--- src/rtl/pipe_controller.sv ---
// pipe_controller: RV32I control decode for a 5-stage pipeline, plus the
// control-side D->E, E->M and M->W registers and Execute-stage branch resolve.
// Decode is purely combinational on op/funct3/funct7b5; everything downstream
// is registered with a synchronous active-low reset.
// Build macro PIPE_CTRL_ILLEGAL_EN adds the IllegalW output and suppresses
// register/memory writes for encodings that are not legal RV32I.
module pipe_controller #(
    parameter int ALUCTRL_W   = 4,
    parameter int RESULTSRC_W = 2,
    parameter int IMMSRC_W    = 3
) (
    input  logic                   clk,
    input  logic                   rst_n,
    input  logic [6:0]             op,
    input  logic [2:0]             funct3,
    input  logic                   funct7b5,
    input  logic                   StallE,
    input  logic                   FlushE,
    input  logic                   ZeroE,
    input  logic                   LtE,
    input  logic                   LtuE,
    output logic [IMMSRC_W-1:0]    ImmSrcD,
    output logic                   ALUSrcAE,
    output logic                   ALUSrcBE,
    output logic [ALUCTRL_W-1:0]   ALUControlE,
    output logic                   ResultSrcE0,
    output logic                   PCSrcE,
    output logic                   PCTgtSrcE,
    output logic                   RegWriteM,
    output logic                   MemWriteM,
    output logic [2:0]             Funct3M,
    output logic                   RegWriteW,
    output logic [RESULTSRC_W-1:0] ResultSrcW
`ifdef PIPE_CTRL_ILLEGAL_EN
    ,
    output logic                   IllegalW
`endif
);

    localparam logic [6:0] OP_LUI    = 7'b0110111;
    localparam logic [6:0] OP_AUIPC  = 7'b0010111;
    localparam logic [6:0] OP_JAL    = 7'b1101111;
    localparam logic [6:0] OP_JALR   = 7'b1100111;
    localparam logic [6:0] OP_BRANCH = 7'b1100011;
    localparam logic [6:0] OP_LOAD   = 7'b0000011;
    localparam logic [6:0] OP_STORE  = 7'b0100011;
    localparam logic [6:0] OP_IMM    = 7'b0010011;
    localparam logic [6:0] OP_REG    = 7'b0110011;

    localparam logic [3:0] ALU_ADD   = 4'b0000;
    localparam logic [3:0] ALU_SUB   = 4'b0001;
    localparam logic [3:0] ALU_AND   = 4'b0010;
    localparam logic [3:0] ALU_OR    = 4'b0011;
    localparam logic [3:0] ALU_XOR   = 4'b0100;
    localparam logic [3:0] ALU_SLT   = 4'b0101;
    localparam logic [3:0] ALU_SLTU  = 4'b0110;
    localparam logic [3:0] ALU_SLL   = 4'b0111;
    localparam logic [3:0] ALU_SRL   = 4'b1000;
    localparam logic [3:0] ALU_SRA   = 4'b1001;
    localparam logic [3:0] ALU_PASSB = 4'b1010;

    localparam logic [2:0] IMM_I = 3'b000;
    localparam logic [2:0] IMM_S = 3'b001;
    localparam logic [2:0] IMM_B = 3'b010;
    localparam logic [2:0] IMM_J = 3'b011;
    localparam logic [2:0] IMM_U = 3'b100;

    localparam logic [1:0] RES_ALU = 2'b00;
    localparam logic [1:0] RES_MEM = 2'b01;
    localparam logic [1:0] RES_PC4 = 2'b10;

    // Execute-stage control word; an all-zero word is a bubble.
    typedef struct packed {
        logic                   reg_write;
        logic [RESULTSRC_W-1:0] result_src;
        logic                   mem_write;
        logic                   jump;
        logic                   branch;
        logic                   jalr;
        logic                   alu_src_a;
        logic                   alu_src_b;
        logic [ALUCTRL_W-1:0]   alu_ctrl;
        logic [2:0]             funct3;
`ifdef PIPE_CTRL_ILLEGAL_EN
        logic                   illegal;
`endif
    } ctrl_e_t;

    typedef struct packed {
        logic                   reg_write;
        logic [RESULTSRC_W-1:0] result_src;
        logic                   mem_write;
        logic [2:0]             funct3;
`ifdef PIPE_CTRL_ILLEGAL_EN
        logic                   illegal;
`endif
    } ctrl_m_t;

    typedef struct packed {
        logic                   reg_write;
        logic [RESULTSRC_W-1:0] result_src;
`ifdef PIPE_CTRL_ILLEGAL_EN
        logic                   illegal;
`endif
    } ctrl_w_t;

    ctrl_e_t    dec;
    logic [2:0] imm_src;
    logic [3:0] alu_op;
    logic [1:0] res_src;
    logic       supported;
    logic       funct7_ok;

    ctrl_e_t ctrl_e_d, ctrl_e_q;
    ctrl_m_t ctrl_m_d, ctrl_m_q;
    ctrl_w_t ctrl_w_d, ctrl_w_q;

    logic taken;

    // Arithmetic ops shared by op and op-imm; sub only exists in register form.
    function automatic logic [3:0] alu_from_funct3(input logic [2:0] f3,
                                                   input logic       f7b5,
                                                   input logic       is_reg);
        logic [3:0] r;
        case (f3)
            3'b000:  r = (is_reg && f7b5) ? ALU_SUB : ALU_ADD;
            3'b001:  r = ALU_SLL;
            3'b010:  r = ALU_SLT;
            3'b011:  r = ALU_SLTU;
            3'b100:  r = ALU_XOR;
            3'b101:  r = f7b5 ? ALU_SRA : ALU_SRL;
            3'b110:  r = ALU_OR;
            default: r = ALU_AND;
        endcase
        return r;
    endfunction

    // Decode: unsupported opcodes fall through with an all-zero control word.
    always_comb begin
        dec       = '0;
        imm_src   = IMM_I;
        alu_op    = ALU_ADD;
        res_src   = RES_ALU;
        supported = 1'b1;
        funct7_ok = 1'b1;
        case (op)
            OP_LUI: begin
                dec.reg_write = 1'b1;
                dec.alu_src_b = 1'b1;
                imm_src       = IMM_U;
                alu_op        = ALU_PASSB;
            end
            OP_AUIPC: begin
                dec.reg_write = 1'b1;
                dec.alu_src_a = 1'b1;
                dec.alu_src_b = 1'b1;
                imm_src       = IMM_U;
            end
            OP_JAL: begin
                dec.reg_write = 1'b1;
                dec.jump      = 1'b1;
                imm_src       = IMM_J;
                res_src       = RES_PC4;
            end
            OP_JALR: begin
                dec.reg_write = 1'b1;
                dec.jump      = 1'b1;
                dec.jalr      = 1'b1;
                dec.alu_src_b = 1'b1;
                res_src       = RES_PC4;
            end
            OP_BRANCH: begin
                dec.branch = 1'b1;
                imm_src    = IMM_B;
                alu_op     = ALU_SUB;
            end
            OP_LOAD: begin
                dec.reg_write = 1'b1;
                dec.alu_src_b = 1'b1;
                res_src       = RES_MEM;
            end
            OP_STORE: begin
                dec.mem_write = 1'b1;
                dec.alu_src_b = 1'b1;
                imm_src       = IMM_S;
            end
            OP_IMM: begin
                dec.reg_write = 1'b1;
                dec.alu_src_b = 1'b1;
                alu_op        = alu_from_funct3(funct3, funct7b5, 1'b0);
                // instr[30] is ordinary immediate data except on shifts
                funct7_ok     = !(funct7b5 && funct3 == 3'b001);
            end
            OP_REG: begin
                dec.reg_write = 1'b1;
                alu_op        = alu_from_funct3(funct3, funct7b5, 1'b1);
                funct7_ok     = !funct7b5 || funct3 == 3'b000 || funct3 == 3'b101;
            end
            default: supported = 1'b0;
        endcase
        if (supported) begin
            dec.funct3 = funct3;
        end
        dec.result_src = RESULTSRC_W'(res_src);
        dec.alu_ctrl   = ALUCTRL_W'(alu_op);
`ifdef PIPE_CTRL_ILLEGAL_EN
        dec.illegal = !supported || !funct7_ok;
        if (dec.illegal) begin
            dec.reg_write = 1'b0;
            dec.mem_write = 1'b0;
        end
`endif
    end

    assign ImmSrcD = IMMSRC_W'(imm_src);

    // D->E: flush loads a bubble and wins over stall; stall holds.
    always_comb begin
        ctrl_e_d = ctrl_e_q;
        if (FlushE) begin
            ctrl_e_d = '0;
        end else if (!StallE) begin
            ctrl_e_d = dec;
        end
    end

    // E->M: a held E instruction sends a bubble so it reaches M only once.
    always_comb begin
        ctrl_m_d.reg_write  = ctrl_e_q.reg_write;
        ctrl_m_d.result_src = ctrl_e_q.result_src;
        ctrl_m_d.mem_write  = ctrl_e_q.mem_write;
        ctrl_m_d.funct3     = ctrl_e_q.funct3;
`ifdef PIPE_CTRL_ILLEGAL_EN
        ctrl_m_d.illegal    = ctrl_e_q.illegal;
`endif
        if (StallE && !FlushE) begin
            ctrl_m_d = '0;
        end
    end

    // M->W: always advances.
    always_comb begin
        ctrl_w_d.reg_write  = ctrl_m_q.reg_write;
        ctrl_w_d.result_src = ctrl_m_q.result_src;
`ifdef PIPE_CTRL_ILLEGAL_EN
        ctrl_w_d.illegal    = ctrl_m_q.illegal;
`endif
    end

    // Pipeline control registers with synchronous reset discarding in-flight work.
    always_ff @(posedge clk) begin
        if (!rst_n) begin
            ctrl_e_q <= '0;
            ctrl_m_q <= '0;
            ctrl_w_q <= '0;
        end else begin
            ctrl_e_q <= ctrl_e_d;
            ctrl_m_q <= ctrl_m_d;
            ctrl_w_q <= ctrl_w_d;
        end
    end

    // Branch condition from the registered funct3 and ALU flags.
    always_comb begin
        taken = 1'b0;
        case (ctrl_e_q.funct3)
            3'b000:  taken = ZeroE;
            3'b001:  taken = !ZeroE;
            3'b100:  taken = LtE;
            3'b101:  taken = !LtE;
            3'b110:  taken = LtuE;
            3'b111:  taken = !LtuE;
            default: taken = 1'b0;
        endcase
    end

    // A bubble has branch/jump clear, so it can never redirect fetch.
    assign PCSrcE      = (ctrl_e_q.branch && taken) || ctrl_e_q.jump;
    assign PCTgtSrcE   = ctrl_e_q.jalr;
    assign ALUSrcAE    = ctrl_e_q.alu_src_a;
    assign ALUSrcBE    = ctrl_e_q.alu_src_b;
    assign ALUControlE = ctrl_e_q.alu_ctrl;
    assign ResultSrcE0 = ctrl_e_q.result_src[0];
    assign RegWriteM   = ctrl_m_q.reg_write;
    assign MemWriteM   = ctrl_m_q.mem_write;
    assign Funct3M     = ctrl_m_q.funct3;
    assign RegWriteW   = ctrl_w_q.reg_write;
    assign ResultSrcW  = ctrl_w_q.result_src;
`ifdef PIPE_CTRL_ILLEGAL_EN
    assign IllegalW    = ctrl_w_q.illegal;
`endif

endmodule

--- config.mk ---
export PLATFORM = ihp-sg13g2
export DESIGN_NAME = pipe_controller
export DESIGN_NICKNAME = d
export VERILOG_FILES = /design/src/rtl/pipe_controller.sv
export SDC_FILE = /design/constraint.sdc
export NUM_CORES = 1
export LEC_CHECK = 0
export BUFFER_PORTS_ARGS = -buffer_cell sg13g2_buf_2
export CORE_UTILIZATION = 40
export CTS_BUF_LIST = sg13g2_buf_16
export CTS_CLUSTER_SIZE = 8
export DETAILED_ROUTE_END_ITERATION = 8
export PLACE_DENSITY = 0.72
export SYNTH_ARGS = -nofsm -noshare
export SYNTH_HDL_FRONTEND = slang
export SYNTH_SLANG_ARGS = --single-unit
--- constraint.sdc ---
create_clock -name clk -period 0.8 [get_ports clk]
set_input_delay 0 -clock clk [delete_from_list [all_inputs] [get_ports clk]]
set_output_delay 0 -clock clk [all_outputs]
set_load 0.01 [all_outputs]
-- Word level (Yosys, flattened, before mapping)
Index checks and enable logic that the tools add are counted.
- bits of input ports: 18
- bits in registers: 26
- logic and storage cells: 70
- output and inout bits: 20
- reduce and logical (&&, ||, !) cells: 16
- multiplexer cells: 17
- equality and inequality tests: 20
- bitwise logic cells: 1
- operators with widths (kind ; count):
    $pmux W4 S7 ; 2
    $eq A3 B3 Y1 const B ; 7
    $eq A7 B6 Y1 const B ; 3
    $eq A7 B7 Y1 const B ; 3
    $pmux W4 S4 ; 1
    $eq A7 B5 Y1 const B ; 2
    $pmux W3 S4 ; 1
    $mux W1 ; 10
    $reduce_or A9 Y1 ; 1
    $reduce_or A2 Y1 ; 4
    $eq A7 B2 Y1 const B ; 1
    $reduce_or A7 Y1 ; 1
    $eq A3 B1 Y1 const B ; 2
    $eq A3 B2 Y1 const B ; 2
    $logic_not A3 Y1 ; 2
    $pmux W1 S6 ; 1
    $reduce_or A6 Y1 ; 1
    $logic_not A1 Y1 ; 4
    $pmux W2 S2 ; 1
    $mux W3 ; 1
    $logic_and A1 B1 Y1 ; 2
    $logic_or A1 B1 Y1 ; 1
    $not A1 Y1 ; 1

-- Depth between registers and ports, before layout
Gate-level depths: netlist (run 1).
- depth after elaboration: 4
- mapped depth: 5
- gate-level depth less buffers: 4

-- Least setup slack after synthesis (run 1)
Ideal clock, no wire load.
- path kind: register -> output
- start point: register ctrl_e_q[2] (netlist name)
- end point: output port PCSrcE
- stages on the path, launching flop included: 5
- data arrival time: 0.660 ns
- setup slack: 0.140 ns
- buffers on the path: 0
- path through: dfrbpq_1 mux2_1 xnor2_1 o21ai_1 a21o_1
- word-level cells in the longest chain between the ends: 4
- ends and longest elaborated chain (item ; line ; RTL):
    start, declared ; 114 ; ctrl_e_t ctrl_e_d, ctrl_e_q;
    start signal, assigned ; 257 ; ctrl_e_q <= ctrl_e_d;
    $eq A3 B3 Y1 (tied with other cells) ; 266 ; case (ctrl_e_q.funct3)
    $pmux W1 S6 (*) ; 266 ;
    $logic_and A1 B1 Y1 (*) ; 278 ; assign PCSrcE = (ctrl_e_q.branch && taken) || ctrl_e_q.jump;
    $logic_or A1 B1 Y1 (*) ; 278 ;
    end, declared ; 27 ; output logic PCSrcE,
Mark *: on every way between the ends. The rest lies on a longest branch, timed or not.

-- Worst setup path after layout (run 1)
Same ends and word-level chain as after synthesis.

==> results.tsv, run 1 <==
stage	metric	value	unit
layout	layout-drive-gt1-share	0.240	
synthesis	ys_seq_area_frac	0.513	
timing	setup_viol	1	
routing	ant_nets	0	
grt	grt.busiest_layer	Metal2	
grt	grt_util_all_layers	0.0486	
clocking	h-tree-depth	2	
layout	finalNonFillerCells	217	
routing	wl_per_cell	19.5	um
clocking	clk_path_buf_depth	2	
floorplanning	start_util	0.411	
synthesis	synth_ff_type	dfrbpq_1	
layout	final_net_count	234	
synthesis	synth_top_cell_by_area	dfrbpq_1	
power	irDropWorstVdd	13400	uV
grt	grt_pass1_wl	6.68	mm
setup_path	end_kind	output pin	
synthesis	synth.area.top_cells	dfrbpq_1, and2_1, o21ai_1	
setup_path	crit_required	800	ps
clocking	clock_latency	130	ps
floorplanning	core	0.00581	mm2
timing	maxSlewViolCount	0	
clocking	numCtsBuffers	5	
placed_design	pre_cts_ws	44.8	ps
timing	drv_fanout	0	
floorplanning	num_io_pins	38	
setup_path	cp_max_fo	2	
power	power_density	1010	mW/mm2
grt	grtUsagemetal2	0.119	
synthesis	yosys_warnings	1	
synthesis	netlist.area_leader.share	0.513	
clocking	root_buffer	buf_16	
timing	fin_crit	886	ps
synthesis	avgSynthCellArea	16.5	um2
setup_path	crit_buf_inv	1	
timing	timing.fmax	1130	MHz
setup_path	max_stage_delay	180	ps
layout	postLayoutCellArea	0.00313	mm2
layout	areaGrowthSynthToFinish	30.9	%
setup_path	path_cells	mux2_1, xnor2_1, o21ai_1, a21o_1, buf_2	
floorplanning	nWellTaps	0	
timing	setup_ws	-86.1	ps
timing	worst_pin_slew	236	ps
synthesis	syn_area	0.00239	mm2
routing	vias	1088	
placed_design	dpl.hpwl	3.50	mm
setup_path	cp-start-kind	flip-flop	
setup_path	crit_slowest_cell	dfrbpq_2	
grt	grtUsagemetal3	0.0803	
routing	wl	4.22	mm
job	max_cap_violations	0	
floorplanning	dieArea	0.0126	mm2
grt	antenna_found_initial	0	
routing	viasPerCell	5.01	
clocking	clock_sinks	25	
timing	hold_viol_final	0	
synthesis	synth_cells	145	
routing	drt_iter0_markers	26	
grt	grt_start_max_net_pins	9	
layout	fin_util	0.538	
synthesis	synth.distinct_cells	29	
grt	gr-usage-metal4	0	
placed_design	gp_congestion	0.519	
clocking	path_clk_slew	20	ps
clocking	postCtsSetupRepairBufs	0	
routing	drt_pre_antenna_iters	4	
timing	rsz0062_at_grt	yes	
min_path	hold_path_class	input port to flip-flop	
floorplanning	num_rows	20	
setup_path	crit_type	flip-flop to output pin	
placed_design	placed_area	0.00288	mm2
synthesis	synth_common_cells	dfrbpq_1, and2_1, nand2_1, o21ai_1, nor2_1	
grt	gr-total-overflow	0	
timing	max_slew_margin	0.906	
power	leakage	178	nW
layout	fill_cells	365	
synthesis	synth_seq_cells	25	
placed_design	io_buffer_count	37	
timing	clock_skew	1.44	ps
status	violations	negative setup slack	
timing	setup-tns-final	-86.1	ps
layout	n_antenna_cell	0	
clocking	cts_tree	built	
floorplanning	die_x	112	um
setup_path	worstPathArrival	890	ps
timing	fin_crit_sh	1.11	
setup_path	crit_family	compound AO/OA/AOI/OAI gates	
placed_design	placed_cells	209	
status	outcome	finished with violations	
grt	first_global_vias	1118	
floorplanning	fp.dieH	112	um
routing	drcViolationCount	0	
synthesis	synth_most_common_cell	dfrbpq_1	
kinds of logic after synthesis:
logic type	share of synthesized area
AOI/OAI and AO/OA	0.126
xor gates and xnor gates	0.0182
buffers and inverters	0.0699
DFF	0.513
muxes	0.0152
other	0.00304
and+or+nand+nor	0.255
stage by stage:
stage	total power [mW]	hold WS (ps)
after floorplan	1.83	40.4
after global placement	1.90	222
after detailed placement	1.90	227
after CTS	3.19	82.5
after global routing	3.27	99.0
final	3.17	90.2
worst register-to-register path: stages (launching register included):
cell	delay, ps
dfrbpq_2	180
buf_1	90
nand3_1	80
o21ai_1	50
registers in the layout, summed over array words and instances (netlist names):
signal	cells
ctrl_e_q	7
ALUControlE	4
Funct3M	3
ResultSrcW	2
ctrl_m_q	2
ALUSrcAE	1
ALUSrcBE	1
MemWriteM	1
PCTgtSrcE	1
RegWriteM	1
RegWriteW	1
ResultSrcE0	1
per-layer routing:
layer   wire, um  vias up
Metal5         0        -
Metal4        28        0
Metal2      2250      450
Metal1         -      633
Metal3      1950        5
power breakdown:
group | internal (mW) | switching [mW] | total (mW)
clock network | 0.921 | 0.359 | 1.28
registers | 1.71 | 0.00298 | 1.71
logic | 0.0710 | 0.110 | 0.181
total | 2.70 | 0.472 | 3.17
worst paths after layout:
path | startpoint | to | slack, ps | cells past startpoint
hold / removal | funct3[0] | ALUControlE[3]$_SDFFE_PP0N_ | 90 | 3
setup reg to reg | ctrl_e_q[2]$_SDFFE_PP0N_ | ctrl_e_q[2]$_SDFFE_PP0N_ | 270 | 3
hold reg to reg | ctrl_m_q[4]$_SDFF_PP0_ | ResultSrcW[0]$_SDFF_PN0_ | 260 | 1
setup / recovery | ctrl_e_q[2]$_SDFFE_PP0N_ | PCSrcE | -90 | 5
placed cells by master (no fill, tap or decap), types with 2 or more instances in the layout:
| master | netlist | routed |
|---|---|---|
| buf_2 | 2 | 39 |
| tiehi | 1 | 25 |
| dfrbpq_1 | 25 | 24 |
| and2_1 | 14 | 14 |
| buf_1 | 9 | 13 |
| nand2_1 | 12 | 12 |
| o21ai_1 | 11 | 11 |
| inv_1 | 7 | 10 |
| nor2_1 | 10 | 10 |
| a21oi_1 | 9 | 9 |
| nand3_1 | 9 | 9 |
| a22oi_1 | 6 | 6 |
| buf_16 | 1 | 5 |
| nand4_1 | 4 | 4 |
| nand2b_1 | 3 | 3 |
| nor4_1 | 3 | 3 |
| nand2b_2 | 2 | 2 |
| nor4_2 | 2 | 2 |
| mux2_1 | 2 | 2 |
| xnor2_1 | 2 | 2 |
| a21o_1 | 2 | 2 |
| nor2b_1 | 2 | 2 |
cell type report:
cell class	count	area, um2	area share
Multi-Input combinational cell	100	989	0.316
Sequential cell	25	1230	0.392
Timing Repair Buffer	52	448	0.143
Tie cell	25	181	0.0580
Clock inverter	3	16.3	0.00522
Clock buffer	5	227	0.0725
Inverter	7	38.1	0.0122
timing repair:
| item | in CTS | in global routing |
|---|---|---|
| hold buffers | 0 | 0 |
| endpoints found under the setup margin | 1 | 1 |
| resized for setup | 0 | 1 |
(Power assumes the default switching activity.)
==> run 2: changes to the inputs <==
==> constraint.sdc (replaced) <==
create_clock -name clk -period 0.8 [get_ports clk]
set_input_delay 0.08 -clock clk [delete_from_list [all_inputs] [get_ports clk]]
set_output_delay 0.08 -clock clk [all_outputs]
set_load 0.01 [all_outputs]
==> run 2 against run 1 <==
Critical path depth stayed put. Global-route usage rose by 0.41 points. Wire length grew 5.9%. Die area unchanged. Largest cell class unchanged. Combinational power is 11% higher. The flow still finishes with violations (negative setup slack). Setup slack got worse by 85 ps. Clock-buffer cell count unchanged. Fmax fell by 8.8%. First-iteration DRC count increased by 42%. Sequential power is essentially flat.
==> results.tsv, run 2 (same netlist as run 1, synthesis figures left out) <==
stage	metric	value	unit
timing	clock_skew	1.48	ps
grt	grt_util_all_layers	0.0528	
timing	hold_viol_final	0	
setup_path	worstReg2RegStart	ctrl_e_q[2]$_SDFFE_PP0N_	
timing	timing.fmax	1030	MHz
floorplanning	dieArea	0.0126	mm2
routing	wl_metal2	2.39	mm
power	p_clk_frac	0.405	
power	power_switching	500	uW
power	comb_power_share	0.063	
status	violations	negative setup slack	
power	p_int	2.71	mW
clocking	path_clk_slew	20	ps
timing	setup_ws	-171	ps
timing	setup_viol	1	
min_path	hold_depth	3	
clocking	clk_path_buf_depth	2	
min_path	worstHoldStart	funct3[1]	
layout	top_register	ctrl_e_q	
setup_path	crit_type	flip-flop to output pin	
min_path	min_to	ctrl_e_q[1]$_SDFFE_PP0N_	
timing	whs	171	ps
power	swShare	0.156	
routing	wl_per_cell	19.1	um
power	leakage	175	nW
routing	route.metal4.wl	94	um
power	irDropWorstVdd	14900	uV
routing	drt_iter0_markers	37	
clocking	clock_latency	140	ps
layout	n_antenna_cell	0	
layout	final_common_cell	buf_2	
routing	drcViolationCount	0	
grt	grt_start_max_net_pins	9	
placed_design	gp_congestion	0.503	
routing	wl	4.47	mm
floorplanning	die_x	112	um
timing	drv_fanout	0	
layout	layout-drive-gt1-share	0.235	
power	seqPwrFrac	0.533	
routing	ant_nets	0	
setup_path	end_kind	output pin	
placed_design	io_buffer_count	37	
floorplanning	num_rows	20	
clocking	h-tree-depth	2	
clocking	cts_tree	built	
clocking	cts_hold_buf	0	
grt	grt_pass1_wl	7.19	mm
setup_path	rrSetupSlack	220	ps
clocking	root_buffer	buf_16	
placed_design	dpl.hpwl	3.62	mm
floorplanning	core	0.00581	mm2
floorplanning	num_io_pins	38	
power	power_density	983	mW/mm2
setup_path	crit_required	720	ps
clocking	clock_sinks	25	
setup_path	cp-start-kind	flip-flop	
status	outcome	finished with violations	
layout	postLayoutCellArea	0.00327	mm2
routing	dr_wl_metal3	1.98	mm
timing	max_slew_margin	0.923	
layout	final_net_count	251	
layout	final_cell_mix	buf_2, buf_1, tiehi, dfrbpq_1, and2_1	
routing	drt_pre_antenna_iters	4	
placed_design	pre_cts_ws	-58.0	ps
floorplanning	nWellTaps	0	
routing	viasPerCell	5.06	
layout	areaGrowthSynthToFinish	36.8	%
floorplanning	fp.dieH	112	um
grt	gr-total-overflow	0	
timing	fin_crit_sh	1.21	
setup_path	r2r_end	ctrl_e_q[2]$_SDFFE_PP0N_	
min_path	hold_path_class	input port to flip-flop	
layout	largest_register_ffs	7	
layout	multi_input_area	0.00100	mm2
timing	fin_crit	971	ps
setup_path	worstPathArrival	890	ps
timing	worst_pin_slew	193	ps
layout	register_area	0.00123	mm2
layout	fill_cells	334	
clocking	numCtsBuffers	5	
routing	vias	1185	
grt	antenna_found_initial	0	
timing	maxSlewViolCount	0	
setup_path	path_cells	mux2_1, xnor2_1, o21ai_1, a21o_1, buf_2	
setup_path	r2r_cells	4	
placed_design	placed_area	0.00298	mm2
grt	first_global_vias	1230	
job	max_cap_violations	0	
timing	rsz0062_at_grt	yes	
setup_path	cp_max_fo	2	
floorplanning	start_util	0.411	
setup_path	max_stage_delay	180	ps
setup_path	crit_slowest_cell	dfrbpq_2	
## run 2: worst max path at each step
stage | endpoint | start | slack (ps)
2_1_floorplan | PCSrcE | ctrl_e_q[2]$_SDFFE_PP0N_ | 60
3_3_place_gp | PCSrcE | ctrl_e_q[2]$_SDFFE_PP0N_ | -30
3_5_place_dp | PCTgtSrcE$_SDFFE_PP0N_ | op[0] | -60
4_1_cts | PCSrcE | ctrl_e_q[2]$_SDFFE_PP0N_ | -190
5_1_grt | PCSrcE | ctrl_e_q[2]$_SDFFE_PP0N_ | -220
6_report | PCSrcE | ctrl_e_q[2]$_SDFFE_PP0N_ | -170
## run 2: layout make-up
class | count | area share
clock inverters | 3 | 0.00500
flip-flops and latches | 25 | 0.376
multi-input cells | 100 | 0.307
inverters | 7 | 0.0117
tie cells | 25 | 0.0556
clock buffers | 5 | 0.0694
repair buffers | 69 | 0.176
## run 2: per-stage QoR
stage	TNS, ps	instances	utilization	total power, mW
floorplan	0	169	-	1.83
global placement	-53.4	222	0.513	1.91
detailed placement	-287	222	0.513	1.92
CTS	-191	231	0.556	3.23
global route	-220	234	0.563	3.31
finish	-171	234	0.563	3.21
## run 2: repair_timing
action,CTS,global route
cloned,0,0
pin swaps,1,3
endpoints found under the setup margin,2,4
setup buffers,1,3
gates resized for setup,0,3
## run 2: routing by layer
metal	GRT usage	share of wire
Metal5	0	0
Metal4	0	0.021
Metal2	0.135	0.54
Metal3	0.0826	0.44
## run 2: power by group through the flow
stage	Sequential [mW]	Combinational, mW	Clock, mW
floorplan	1.72	0.108	0
global placement	1.72	0.189	0
detailed placement	1.72	0.193	0
CTS	1.71	0.196	1.32
global route	1.71	0.223	1.38
finish	1.71	0.201	1.30
## run 2: critical path, delay by kind of cell (launching register included)
kind,cells,cell delay [ps]
buf+inv,1,90
mux,1,160
compound gates,2,240
xor+xnor,1,100
flops,1,180
